## src/rtl/jpeg_pkg.sv

```systemverilog
// -----------------------------------------------------------------------------
// jpeg_pkg
// Shared types and sizing helpers for the jpegCode pixel pipeline.
//   dctPort_t   : valid/data pair used between DCT stages
//   blk_mode_e  : block replay order of the transpose buffer
//   blk_words() : number of samples in an N x N block
//   blk_cnt_w() : width of a counter that walks one N x N block
// -----------------------------------------------------------------------------
package jpeg_pkg;

  localparam int unsigned DCT_PORT_W = 16;

  typedef struct packed {
    logic                  valid;
    logic [DCT_PORT_W-1:0] data;
  } dctPort_t;

  typedef enum logic {
    BLK_PASS      = 1'b0,
    BLK_TRANSPOSE = 1'b1
  } blk_mode_e;

  function automatic int unsigned blk_words(input int unsigned n);
    return n * n;
  endfunction

  function automatic int unsigned blk_cnt_w(input int unsigned n);
    return $clog2(n * n);
  endfunction

endpackage

```

## src/rtl/dct_bank_ram.sv

```systemverilog
// -----------------------------------------------------------------------------
// dct_bank_ram
// Simple dual-port RAM holding one block: one write port and one read port
// whose data is registered (1-cycle read latency). Read data holds its value
// while i_rd_en is low, so it can serve as a stalled pipeline stage.
//   clk        : clock
//   i_wr_en    : write strobe
//   i_wr_addr  : write address
//   i_wr_data  : write data
//   i_rd_en    : read strobe, loads o_rd_data on the next rising edge
//   i_rd_addr  : read address
//   o_rd_data  : registered read data
// -----------------------------------------------------------------------------
module dct_bank_ram
  import jpeg_pkg::*;
#(
  parameter int unsigned DATA_WIDTH = 8,
  parameter int unsigned DEPTH      = 64,
  parameter int unsigned AW         = $clog2(DEPTH)
) (
  input  logic                  clk,
  input  logic                  i_wr_en,
  input  logic [AW-1:0]         i_wr_addr,
  input  logic [DATA_WIDTH-1:0] i_wr_data,
  input  logic                  i_rd_en,
  input  logic [AW-1:0]         i_rd_addr,
  output logic [DATA_WIDTH-1:0] o_rd_data
);

  logic [DATA_WIDTH-1:0] r_mem [DEPTH];
  logic [DATA_WIDTH-1:0] r_rd_data;

  always_ff @(posedge clk) begin
    if (i_wr_en) r_mem[i_wr_addr] <= i_wr_data;
    if (i_rd_en) r_rd_data <= r_mem[i_rd_addr];
  end

  assign o_rd_data = r_rd_data;

endmodule

```

## src/rtl/dct_transpose_buffer.sv

```systemverilog
// -----------------------------------------------------------------------------
// dct_transpose_buffer
// Ping-pong N x N block buffer between the row and column 1-D DCT passes.
// Samples arrive row-major; each block is replayed transposed or unchanged,
// chosen by in_mode sampled with the block's first sample.
//   clk, rst_n            : clock, async active-low reset
//   in_valid/in_ready     : input handshake
//   in_data, in_mode      : sample, replay mode (1 = transpose)
//   out_valid/out_ready   : output handshake
//   out_data              : sample
//   out_first/out_last    : first / last sample of a block
// Read path: issue (address into RAM read register) -> output register.
// Both stages advance together, so a stall freezes the whole read pipe.
// -----------------------------------------------------------------------------
module dct_transpose_buffer
  import jpeg_pkg::*;
#(
  parameter int unsigned DATA_WIDTH = 8,
  parameter int unsigned BLK_N      = 8
) (
  input  logic                  clk,
  input  logic                  rst_n,
  input  logic                  in_valid,
  output logic                  in_ready,
  input  logic [DATA_WIDTH-1:0] in_data,
  input  logic                  in_mode,
  output logic                  out_valid,
  input  logic                  out_ready,
  output logic [DATA_WIDTH-1:0] out_data,
  output logic                  out_first,
  output logic                  out_last
);

  localparam int unsigned DEPTH = blk_words(BLK_N);
  localparam int unsigned CW    = blk_cnt_w(BLK_N);
  localparam int unsigned HW    = CW / 2;
  localparam logic [CW-1:0] CNT_MAX = CW'(DEPTH - 1);

  logic [CW-1:0]         r_wr_cnt, r_rd_cnt;
  logic                  r_wr_bank, r_rd_bank;
  logic [1:0]            r_full, r_mode;
  logic                  r_s1_valid, r_s1_bank, r_s1_first, r_s1_last;
  logic                  r_out_valid, r_out_first, r_out_last;
  logic [DATA_WIDTH-1:0] r_out_data;

  logic                  w_in_acc, w_wr_last, w_adv, w_rd_issue, w_rd_last;
  logic [HW-1:0]         w_rd_row, w_rd_col;
  logic [CW-1:0]         w_rd_addr;
  logic [1:0]            w_full_d;
  logic [DATA_WIDTH-1:0] w_rd_data [2];

  assign in_ready  = !r_full[r_wr_bank];
  assign w_in_acc  = in_valid && in_ready;
  assign w_wr_last = w_in_acc && (r_wr_cnt == CNT_MAX);

  // Output register empty or being consumed: whole read pipe may move.
  assign w_adv      = !r_out_valid || out_ready;
  assign w_rd_issue = r_full[r_rd_bank] && w_adv;
  assign w_rd_last  = w_rd_issue && (r_rd_cnt == CNT_MAX);

  // rd_cnt = {row, col}; transposed address is col*N + row = {col, row}.
  assign w_rd_row  = r_rd_cnt[CW-1:HW];
  assign w_rd_col  = r_rd_cnt[HW-1:0];
  assign w_rd_addr = (r_mode[r_rd_bank] == BLK_TRANSPOSE) ? {w_rd_col, w_rd_row} : r_rd_cnt;

  // Set and clear always target different banks when both fire.
  always_comb begin
    w_full_d = r_full;
    if (w_wr_last) w_full_d[r_wr_bank] = 1'b1;
    if (w_rd_last) w_full_d[r_rd_bank] = 1'b0;
  end

  for (genvar b = 0; b < 2; b++) begin : g_bank
    dct_bank_ram #(
      .DATA_WIDTH (DATA_WIDTH),
      .DEPTH      (DEPTH),
      .AW         (CW)
    ) u_ram (
      .clk       (clk),
      .i_wr_en   (w_in_acc && (r_wr_bank == 1'(b))),
      .i_wr_addr (r_wr_cnt),
      .i_wr_data (in_data),
      .i_rd_en   (w_rd_issue && (r_rd_bank == 1'(b))),
      .i_rd_addr (w_rd_addr),
      .o_rd_data (w_rd_data[b])
    );
  end

  always_ff @(posedge clk or negedge rst_n) begin
    if (!rst_n) begin
      r_wr_cnt  <= '0;
      r_wr_bank <= 1'b0;
      r_mode    <= '0;
    end else if (w_in_acc) begin
      r_wr_cnt <= r_wr_cnt + 1'b1;
      if (r_wr_cnt == '0) r_mode[r_wr_bank] <= in_mode;
      if (w_wr_last) r_wr_bank <= ~r_wr_bank;
    end
  end

  always_ff @(posedge clk or negedge rst_n) begin
    if (!rst_n) begin
      r_rd_cnt  <= '0;
      r_rd_bank <= 1'b0;
    end else if (w_rd_issue) begin
      r_rd_cnt <= r_rd_cnt + 1'b1;
      if (w_rd_last) r_rd_bank <= ~r_rd_bank;
    end
  end

  always_ff @(posedge clk or negedge rst_n) begin
    if (!rst_n) r_full <= '0;
    else        r_full <= w_full_d;
  end

  always_ff @(posedge clk or negedge rst_n) begin
    if (!rst_n) begin
      r_s1_valid  <= 1'b0;
      r_s1_bank   <= 1'b0;
      r_s1_first  <= 1'b0;
      r_s1_last   <= 1'b0;
      r_out_valid <= 1'b0;
      r_out_data  <= '0;
      r_out_first <= 1'b0;
      r_out_last  <= 1'b0;
    end else if (w_adv) begin
      r_s1_valid  <= w_rd_issue;
      r_s1_bank   <= r_rd_bank;
      r_s1_first  <= (r_rd_cnt == '0);
      r_s1_last   <= (r_rd_cnt == CNT_MAX);
      r_out_valid <= r_s1_valid;
      r_out_data  <= w_rd_data[r_s1_bank];
      r_out_first <= r_s1_valid && r_s1_first;
      r_out_last  <= r_s1_valid && r_s1_last;
    end
  end

  assign out_valid = r_out_valid;
  assign out_data  = r_out_data;
  assign out_first = r_out_first;
  assign out_last  = r_out_last;

endmodule

```

## config.mk

```make
export PLATFORM = asap7
export DESIGN_NAME = dct_transpose_buffer
export DESIGN_NICKNAME = d
export VERILOG_FILES = /design/src/rtl/jpeg_pkg.sv /design/src/rtl/dct_bank_ram.sv /design/src/rtl/dct_transpose_buffer.sv
export SDC_FILE = /design/constraint.sdc
export NUM_CORES = 1
export LEC_CHECK = 0
export BUFFER_PORTS_ARGS = -buffer_cell BUFx2_ASAP7_75t_R
export CORE_MARGIN = 0.5
export CORE_UTILIZATION = 60
export CORNER = TC
export CTS_BUF_LIST = BUFx4_ASAP7_75t_R BUFx8_ASAP7_75t_R
export CTS_CLUSTER_DIAMETER = 50
export DETAILED_ROUTE_END_ITERATION = 10
export PLACE_DENSITY_LB_ADDON = 0.3
export SYNTH_ARGS = -nofsm -noshare
export SYNTH_HDL_FRONTEND = slang
export SYNTH_SLANG_ARGS = --single-unit
```

## constraint.sdc

```tcl
# times in ps, capacitances in fF
create_clock -name clk -period 950 [get_ports clk]
set_input_delay 237.5 -clock clk [delete_from_list [all_inputs] [get_ports clk]]
set_output_delay 237.5 -clock clk [all_outputs]
set_load 1 [all_outputs]
```

==> metrics.txt, run 1 <==
Slew Limit Headroom 12.1%; MaxCap Viol Count 0; sequential area share after synthesis 42.4%; Worst path most repeated cell OR4x1; drt wl/cell 2.75 um; post-layout min period 689 ps; Net count, final 5560; leakage power 645 nW; asr flop ratio synth 3.08%; GRT Total Usage 14.7%; post-CTS resize count 0; Final ANT Viol Nets 0; commonest non-fill, non-tap cells in the layout NAND2x1, DFFHQNx1, AO21x1; Synth cell types 36; NetSw 1.81 mW; 1st-iter DRT viols 1215; Setup-failing EPs final 0; final std cells w/o fill 5958; Power Internal 3.40 mW; Yosys reg bits 1073; Fin Setup TNS 0 ps; overall power 5.20 mW; Warnings, synthesis 1; gp weighted congestion 0.573; CTS tree built; layout cell share with drive strength beyond 1 15.4%; clk root buf BUFx8; drt pass-1 iters 4; final hold vios 0; cell area power density 6880 nW/um2; largest net degree at the start of global routing 111; Sequential Power Share 40.9%; Slew Viols, Final 0; Net Sw Frac 34.7%; Clock transition at path regs 16 ps; die area 1310 um2; Max Buffers Root-to-Sink 3; Setup Buffers After CTS 0; via/cell ratio 8.49; Num CTS Buffers 132; Main synth FF type DFFHQNx1; vias in the first global route 44400; clk_skew 8.52 ps; Site Rows 130; worst hold path type reg2reg; drt drc 0; Final Hold Slack 58.4 ps; core area 1230 um2; Peak VDD IR 3.71 mV; Worst Path Buf+Inv 3; Tightest Pin Transition 281 ps; drt total wl 16400 um; area grow syn2layout 1.68%; outcome complete, no violations; hpwl dp 9470 um; Post-Synthesis Cells 5850; Die X 36.2 um; post-route cell area 756 um2; Fill cells 6199; CTS H-tree lvls 4; crit path capture type register; clock network power share 21.9%; RSZ-0062 raised after global routing false; CP Class reg2reg; Die H 36.2 um; CP max FO 81; slowest CP cell OAI21x1; most common cell after layout, fill and taps aside NAND2x1; worst skew pair latency 110 ps; GRT overflow 0; CTS sink cnt 1073; syn_area_per_cell 0.127 um2; final worst-path cycle share 72.6%; placed cell areas 722 um2; Worst Path Arrival 788 ps; Mapped Area 744 um2; Crit path required time 1048 ps; delay-heaviest family, CP compound AO/OA/AOI/OAI gates; ANT cells 0; via count 50600; CP Cell Sequence BUFx6f, INVx3, AO211x2, OAI21x1, BUFx10, OA211x2, OR4x1, AND3x1, OR4x1; I/O pin count 25; Cells after DPL 5738; Worst setup SP type register; Fmax 1450 MHz; hold_buf cts 0; Logic pwr share 37.1%; Initial Utilization 60.3%; global-route wire length before repair 24600 um; Worst path max stage delay 94 ps; Port Buffers 24
[per-stage QoR]
step / util [%] / setup slack, ps
finish: 61.3 / 261
global route: 61.3 / 254
CTS: 61.3 / 285
detailed placement: 58.5 / 294
global placement: 58.5 / 310
floorplan: - / 427
[power groups by stage]
| stage | registers [mW] | clock network, mW | logic, mW |
|---|---|---|---|
| final | 2.13 | 1.14 | 1.93 |
| after global routing | 2.14 | 1.19 | 1.99 |
| after CTS | 2.13 | 1.14 | 1.91 |
| after detailed placement | 2.17 | 0 | 1.90 |
| after global placement | 2.17 | 0 | 1.89 |
| after floorplan | 2.12 | 0 | 1.74 |
[final timing paths]
| path | from | to | slack (ps) | depth (start not counted) |
|---|---|---|---|---|
| min in group asynchronous | rst_n | out_data[0] | 152 | 1 |
| setup / recovery | r_rd_cnt[3] | g_bank[1].u_ram.o_rd_data[2] | 261 | 9 |
| hold / removal | out_first | out_first | 58 | 1 |
| setup reg to reg | r_rd_cnt[3] | g_bank[1].u_ram.o_rd_data[2] | 261 | 9 |
| max in group asynchronous | rst_n | r_rd_cnt[5] | 746 | 1 |
| hold reg to reg | out_first | out_first | 58 | 1 |
[routing by layer]
layer  vias to the layer above  wire [um]  track usage, %
M1                       19000          -               -
M2                       27800       6090            35.3
M3                        3375       8050            30.2
M4                         356       1880            3.35
M5                           2        383            2.87
M6                           0          1               0
M7                           -          0               0
[synth_stat cells, types with 22 or more instances]
master / instances / area (um2)
AND3x1: 59 / 5.16
AO33x2: 164 / 23.9
OR3x1: 75 / 6.56
AND4x1: 102 / 10.4
OR5x1: 22 / 2.57
DFFASRHQNx1: 33 / 12.5
DFFHQNx1: 1040 / 303
NAND2x1: 1234 / 108
OA21x2: 166 / 16.9
AND2x2: 86 / 7.52
BUFx3: 34 / 2.97
OR4x1: 55 / 5.61
BUFx2: 494 / 36.0
INVx1: 144 / 6.30
AO21x1: 1030 / 90.1
OA211x2: 118 / 13.8
NOR2x1: 898 / 78.6
[flip-flops by register name, indices dropped and copies added (netlist names)]
register	cells
g_bank.u_ram.r_mem	1024
g_bank.u_ram.o_rd_data	16
out_data	8
r_rd_cnt	6
r_wr_cnt	6
r_full	2
r_mode	2
out_first	1
out_last	1
out_valid	1
r_rd_bank	1
r_s1_bank	1
r_s1_first	1
r_s1_last	1
r_s1_valid	1
r_wr_bank	1
[layout make-up]
type | count | area, um2 | share of cell area [%]
Inverter | 145 | 6.43 | 0.850
Multi-Input combinational cell | 4097 | 382 | 50.5
Clock buffer | 203 | 32.7 | 4.33
Clock inverter | 16 | 1.21 | 0.160
Tie cell | 33 | 1.44 | 0.191
Sequential cell | 1073 | 316 | 41.7
Tap cell | 326 | 9.51 | 1.26
Timing Repair Buffer | 65 | 7.26 | 0.960
[cells by family (layout without fill, tap and decap cells)]
kind of cell | count (synthesis) | in the layout | share of synthesized area, %
compound gates | 1538 | 1538 | 20.7
xor+xnor | 10 | 10 | 0.216
buf+inv | 679 | 429 | 6.20
flops | 1073 | 1073 | 42.4
other cells | 1 | 33 | 0.00588
simple gates | 2549 | 2549 | 30.4
(Power assumes the default switching activity.)
==> inputs of run 2 (changes only) <==
==> constraint.sdc (replaced) <==
# times in ps, capacitances in fF
create_clock -name clk -period 680 [get_ports clk]
set_input_delay 170 -clock clk [delete_from_list [all_inputs] [get_ports clk]]
set_output_delay 170 -clock clk [all_outputs]
set_load 1 [all_outputs]
==> run 2 against run 1 <==
Final area rose by 0.52%. Sequential share of layout area fell by 0.22 points. Largest power group unchanged. The run now ends with max-slew violations unresolved. Clock skew fell by 0.73 ps.
==> metrics.txt, run 2 (synthesis gave the netlist of run 1 again) <==
CTS sink cnt 1073; post-route cell area 760 um2; most common cell after layout, fill and taps aside NAND2x1; area grow syn2layout 2.21%; Clock transition at path regs 16 ps; die area 1310 um2; delay-heaviest family, CP compound AO/OA/AOI/OAI gates; critical path startpoint r_rd_bank; CP Depth 8; outcome complete, but fails checks; CP Class reg2reg; GRT Total Usage 14.9%; Die H 36.2 um; drt total wl 16500 um; Initial Utilization 60.3%; MaxCap Viol Count 0; R2R Setup Slk 93 ps; Slew Viols, Final 45; Fin Setup TNS 0 ps; worst hold path type reg2reg; Port Buffers 24; hpwl dp 10100 um; Worst Path Arrival 682 ps; Max Buffers Root-to-Sink 3; M3 wire length 8090 um; ANT cells 0; commonest non-fill, non-tap cells in the layout NAND2x1, DFFHQNx1, AO21x1; CTS tree built; Num CTS Buffers 130; Top reg by flops g_bank.u_ram.r_mem; gp weighted congestion 0.587; CP Cell Sequence INVx2, AO211x2, OAI21x1, BUFx6f, OA211x2, OR4x1, AND3x1, OR4x1; I/O pin count 25; slowest CP cell DFFASRHQNx1; Tightest Pin Transition 366 ps; CTS H-tree lvls 4; Fmax 1700 MHz; CP max FO 91; via count 50600; reg2reg start r_rd_bank; M2 Routed Length 6060 um; worst skew pair latency 106 ps; Worst R2R End g_bank[1].u_ram.o_rd_data[2]; Final Hold Slack 62.9 ps; drt drc 0; cell area power density 9630 nW/um2; post-CTS resize count 0; final worst-path cycle share 86.3%; Final Core Density 61.6%; global-route wire length before repair 24700 um; Site Rows 130; Die X 36.2 um; Final ANT Viol Nets 0; Net count, final 5596; layout cell share with drive strength beyond 1 16.1%; placed cell areas 726 um2; core area 1230 um2; M4 WL 1940 um; crit path capture type register; Slew Limit Headroom -14.5%; RSZ-0062 raised after global routing false; GRT overflow 0; Worst path most repeated cell OR4x1; leakage power 651 nW; Critical Path End g_bank[1].u_ram.o_rd_data[2]; via/cell ratio 8.42; final hold vios 0; Setup-failing EPs final 0; drt pass-1 iters 5; Crit path required time 776 ps; Setup Buffers After CTS 0; drt wl/cell 2.74 um; R2R cell count 8; max FFs per register 1024; Peak VDD IR 5.88 mV; clk_skew 7.78 ps; post-layout min period 587 ps; Fill cells 6198; Worst path max stage delay 99 ps; Worst setup SP type register; vias in the first global route 44100; failing checks max-slew violations; largest net degree at the start of global routing 92; 1st-iter DRT viols 1330; hold_buf cts 0; clk root buf BUFx8; Worst Path Buf+Inv 2
-- run 2: changes by cell type in the layout (fill, tap and decap cells not counted) --
cell    delta
BUFx3     +37
BUFx4     +16
BUFx10     +5
BUFx8      -4
BUFx6f     -3
INVx2      +2
INVx3      -2
INVx6      -2
BUFx24     -1
INVx5      -1
-- run 2: metal layers --
layer	track usage, %	part of all wire (%)
M3	30.7	49
M6	0	0
M7	0	0
M2	35.7	37
M5	2.78	2.4
M4	3.09	12
-- run 2: final cells by class --
type / instances / area (um2) / share of cell area (%)
clock inverter: 13 / 0.846 / 0.111
clock buffer: 215 / 33.7 / 4.43
tap: 326 / 9.51 / 1.25
tie: 33 / 1.44 / 0.190
timing repair buffer: 103 / 10.6 / 1.40
inverter: 145 / 6.43 / 0.846
sequential: 1073 / 316 / 41.5
multi-input combinational: 4097 / 382 / 50.2
-- run 2: worst min-delay path by stage --
stage	to	start	depth (start not counted)	slack, ps
2_1_floorplan	out_first	out_first	1	55
3_3_place_gp	out_last	out_last	1	63
3_5_place_dp	out_last	out_last	1	64
4_1_cts	out_first	r_s1_first	2	62
5_1_grt	out_first	r_s1_first	2	65
6_report	out_first	r_s1_first	2	63
-- run 2: where the power goes --
group / internal, mW / total, mW / switching [mW]
clock network: 0.941 / 1.61 / 0.667
registers: 2.59 / 2.97 / 0.383
logic: 1.25 / 2.75 / 1.50
total: 4.78 / 7.33 / 2.55
-- run 2: worst min-delay path: stages (launching register included) --
cell and delay (ps):
DFFASRHQNx1 55, OR3x1 18, OAI21x1 7
-- run 2: through the flow --
| step | total power, mW | cells | setup WS, ps |
|---|---|---|---|
| 2_1_floorplan | 5.39 | 5882 | 225 |
| 3_3_place_gp | 5.71 | 5777 | 152 |
| 3_5_place_dp | 5.73 | 5777 | 144 |
| 4_1_cts | 7.29 | 6005 | 145 |
| 5_1_grt | 7.50 | 6005 | 111 |
| 6_report | 7.33 | 6005 | 93.3 |
==> inputs of run 3 (changes only) <==
--- a/config.mk
+++ b/config.mk
@@ -13,6 +13,8 @@
 export CTS_CLUSTER_DIAMETER = 50
 export DETAILED_ROUTE_END_ITERATION = 10
 export PLACE_DENSITY_LB_ADDON = 0.3
+export REMOVE_ABC_BUFFERS = 1
+export SLEW_MARGIN = 20
 export SYNTH_ARGS = -nofsm -noshare
 export SYNTH_HDL_FRONTEND = slang
 export SYNTH_SLANG_ARGS = --single-unit
==> run 3 against run 2 <==
The run still ends with max-slew violations unresolved. Routed wire length down 1.2%. Setup slack worse by 19 ps. Combinational power about the same. Fmax down 3.2%. Final cell count is 0.58% lower. Via count decreased by 0.21%. Non-clock buffer count is 20 lower. Flip-flop and latch count stayed put. Clock-buffer cell count shrank 17. Largest power group unchanged.
==> metrics.txt, run 3 (synthesis gave the netlist of run 1 again) <==
M2 Routed Length 5970 um; Initial Utilization 60.3%; Final Hold Slack 57.4 ps; Die X 36.2 um; Worst setup SP type register; Worst path max stage delay 98 ps; Port Buffers 24; via/cell ratio 8.45; Die H 36.2 um; clk root buf BUFx8; R2R Setup Slk 74 ps; critical path startpoint r_rd_bank; largest net degree at the start of global routing 144; CP Depth 8; Tightest Pin Transition 372 ps; Worst Path Buf+Inv 2; Setup-failing EPs final 0; leakage power 647 nW; ANT cells 0; most common cell after layout, fill and taps aside NAND2x1; Site Rows 130; MaxCap Viol Count 0; Critical Path End g_bank[1].u_ram.o_rd_data[0]; hold_buf cts 0; worst hold path type reg2reg; drt wl/cell 2.73 um; clk_skew 8.64 ps; CTS H-tree lvls 4; Top reg by flops g_bank.u_ram.r_mem; Setup Buffers After CTS 0; Final ANT Viol Nets 0; GRT overflow 0; vias in the first global route 44100; slowest CP cell DFFASRHQNx1; post-layout min period 606 ps; Cells after DPL 5754; R2R cell count 8; CP Class reg2reg; commonest non-fill, non-tap cells in the layout NAND2x1, DFFHQNx1, AO21x1; Slew Limit Headroom -16.1%; cell area power density 9570 nW/um2; GRT Total Usage 14.7%; drt total wl 16300 um; crit path capture type register; Num CTS Buffers 131; CTS tree built; Fill cells 6329; M4 WL 1900 um; core area 1230 um2; global-route wire length before repair 24500 um; gp weighted congestion 0.577; die area 1310 um2; outcome complete, but fails checks; final hold vios 0; Crit path required time 778 ps; Slew Viols, Final 80; drt pass-1 iters 6; final worst-path cycle share 89.1%; Worst Path Arrival 704 ps; Clock transition at path regs 16 ps; CTS sink cnt 1073; M3 wire length 8070 um; delay-heaviest family, CP compound AO/OA/AOI/OAI gates; layout cell share with drive strength beyond 1 15.6%; worst skew pair latency 107 ps; Fmax 1650 MHz; Worst R2R End g_bank[1].u_ram.o_rd_data[0]; failing checks max-slew violations; Max Buffers Root-to-Sink 3; drt drc 0; area grow syn2layout 1.85%; CP max FO 93; reg2reg start r_rd_bank; final std cells w/o fill 5970; CP Cell Sequence INVx2, AO211x2, OAI21x1, BUFx10, OA211x2, OR4x1, OA211x2, OR4x1; Net count, final 5577; hpwl dp 9720 um; Final Core Density 61.4%; post-CTS resize count 0; Peak VDD IR 6.24 mV; max FFs per register 1024; 1st-iter DRT viols 1306; I/O pin count 25; via count 50500; RSZ-0062 raised after global routing false
## run 3: area by class of cell
cell class                 count  area [um2]  share of cell area, %
tie                           33        1.44                  0.191
sequential                  1073         316                   41.7
clock buffer                 198        31.1                   4.11
inverter                     145        6.43                  0.849
timing repair buffer          83        10.2                   1.35
multi-input combinational   4097         382                   50.4
clock inverter                15        1.12                  0.148
tap                          326        9.51                   1.25
## run 3: worst register-to-register path, stage delays in order (launching register included)
cell and delay (ps):
DFFASRHQNx1 98, INVx2 28, AO211x2 56, OAI21x1 47
BUFx10 51, OA211x2 204, OR4x1 38, OA211x2 38
OR4x1 36
## run 3: metal layers
metal / vias up / GRT usage [%]
M1: 19100 / -
M2: 27700 / 35.5
M3: 3355 / 30.5
M4: 295 / 2.64
M7: - / 0
M6: 2 / 0
M5: 4 / 2.77
## run 3: through the flow
| stage | setup TNS, ps | setup WS (ps) | power [mW] | instance area (um2) |
|---|---|---|---|---|
| 2_1_floorplan | -44298 | -2874 | 5.31 | 706 |
| 3_3_place_gp | 0 | 112 | 5.69 | 724 |
| 3_5_place_dp | 0 | 109 | 5.70 | 724 |
| 4_1_cts | 0 | 109 | 7.20 | 756 |
| 5_1_grt | 0 | 89.8 | 7.42 | 758 |
| 6_report | 0 | 73.8 | 7.25 | 758 |
## run 3: worst min path at each step
stage | startpoint | to | cells after the start
after global routing | out_first | out_first | 1
after CTS | out_first | out_first | 1
after floorplan | out_first | out_first | 1
after global placement | out_last | out_last | 1
final | out_last | out_last | 1
after detailed placement | out_first | out_first | 1
## run 3: where the power goes
part	internal (mW)	switching (mW)	leakage [nW]
logic	1.25	1.49	372
registers	2.59	0.381	233
clock network	0.874	0.666	42.7
total	4.71	2.53	647
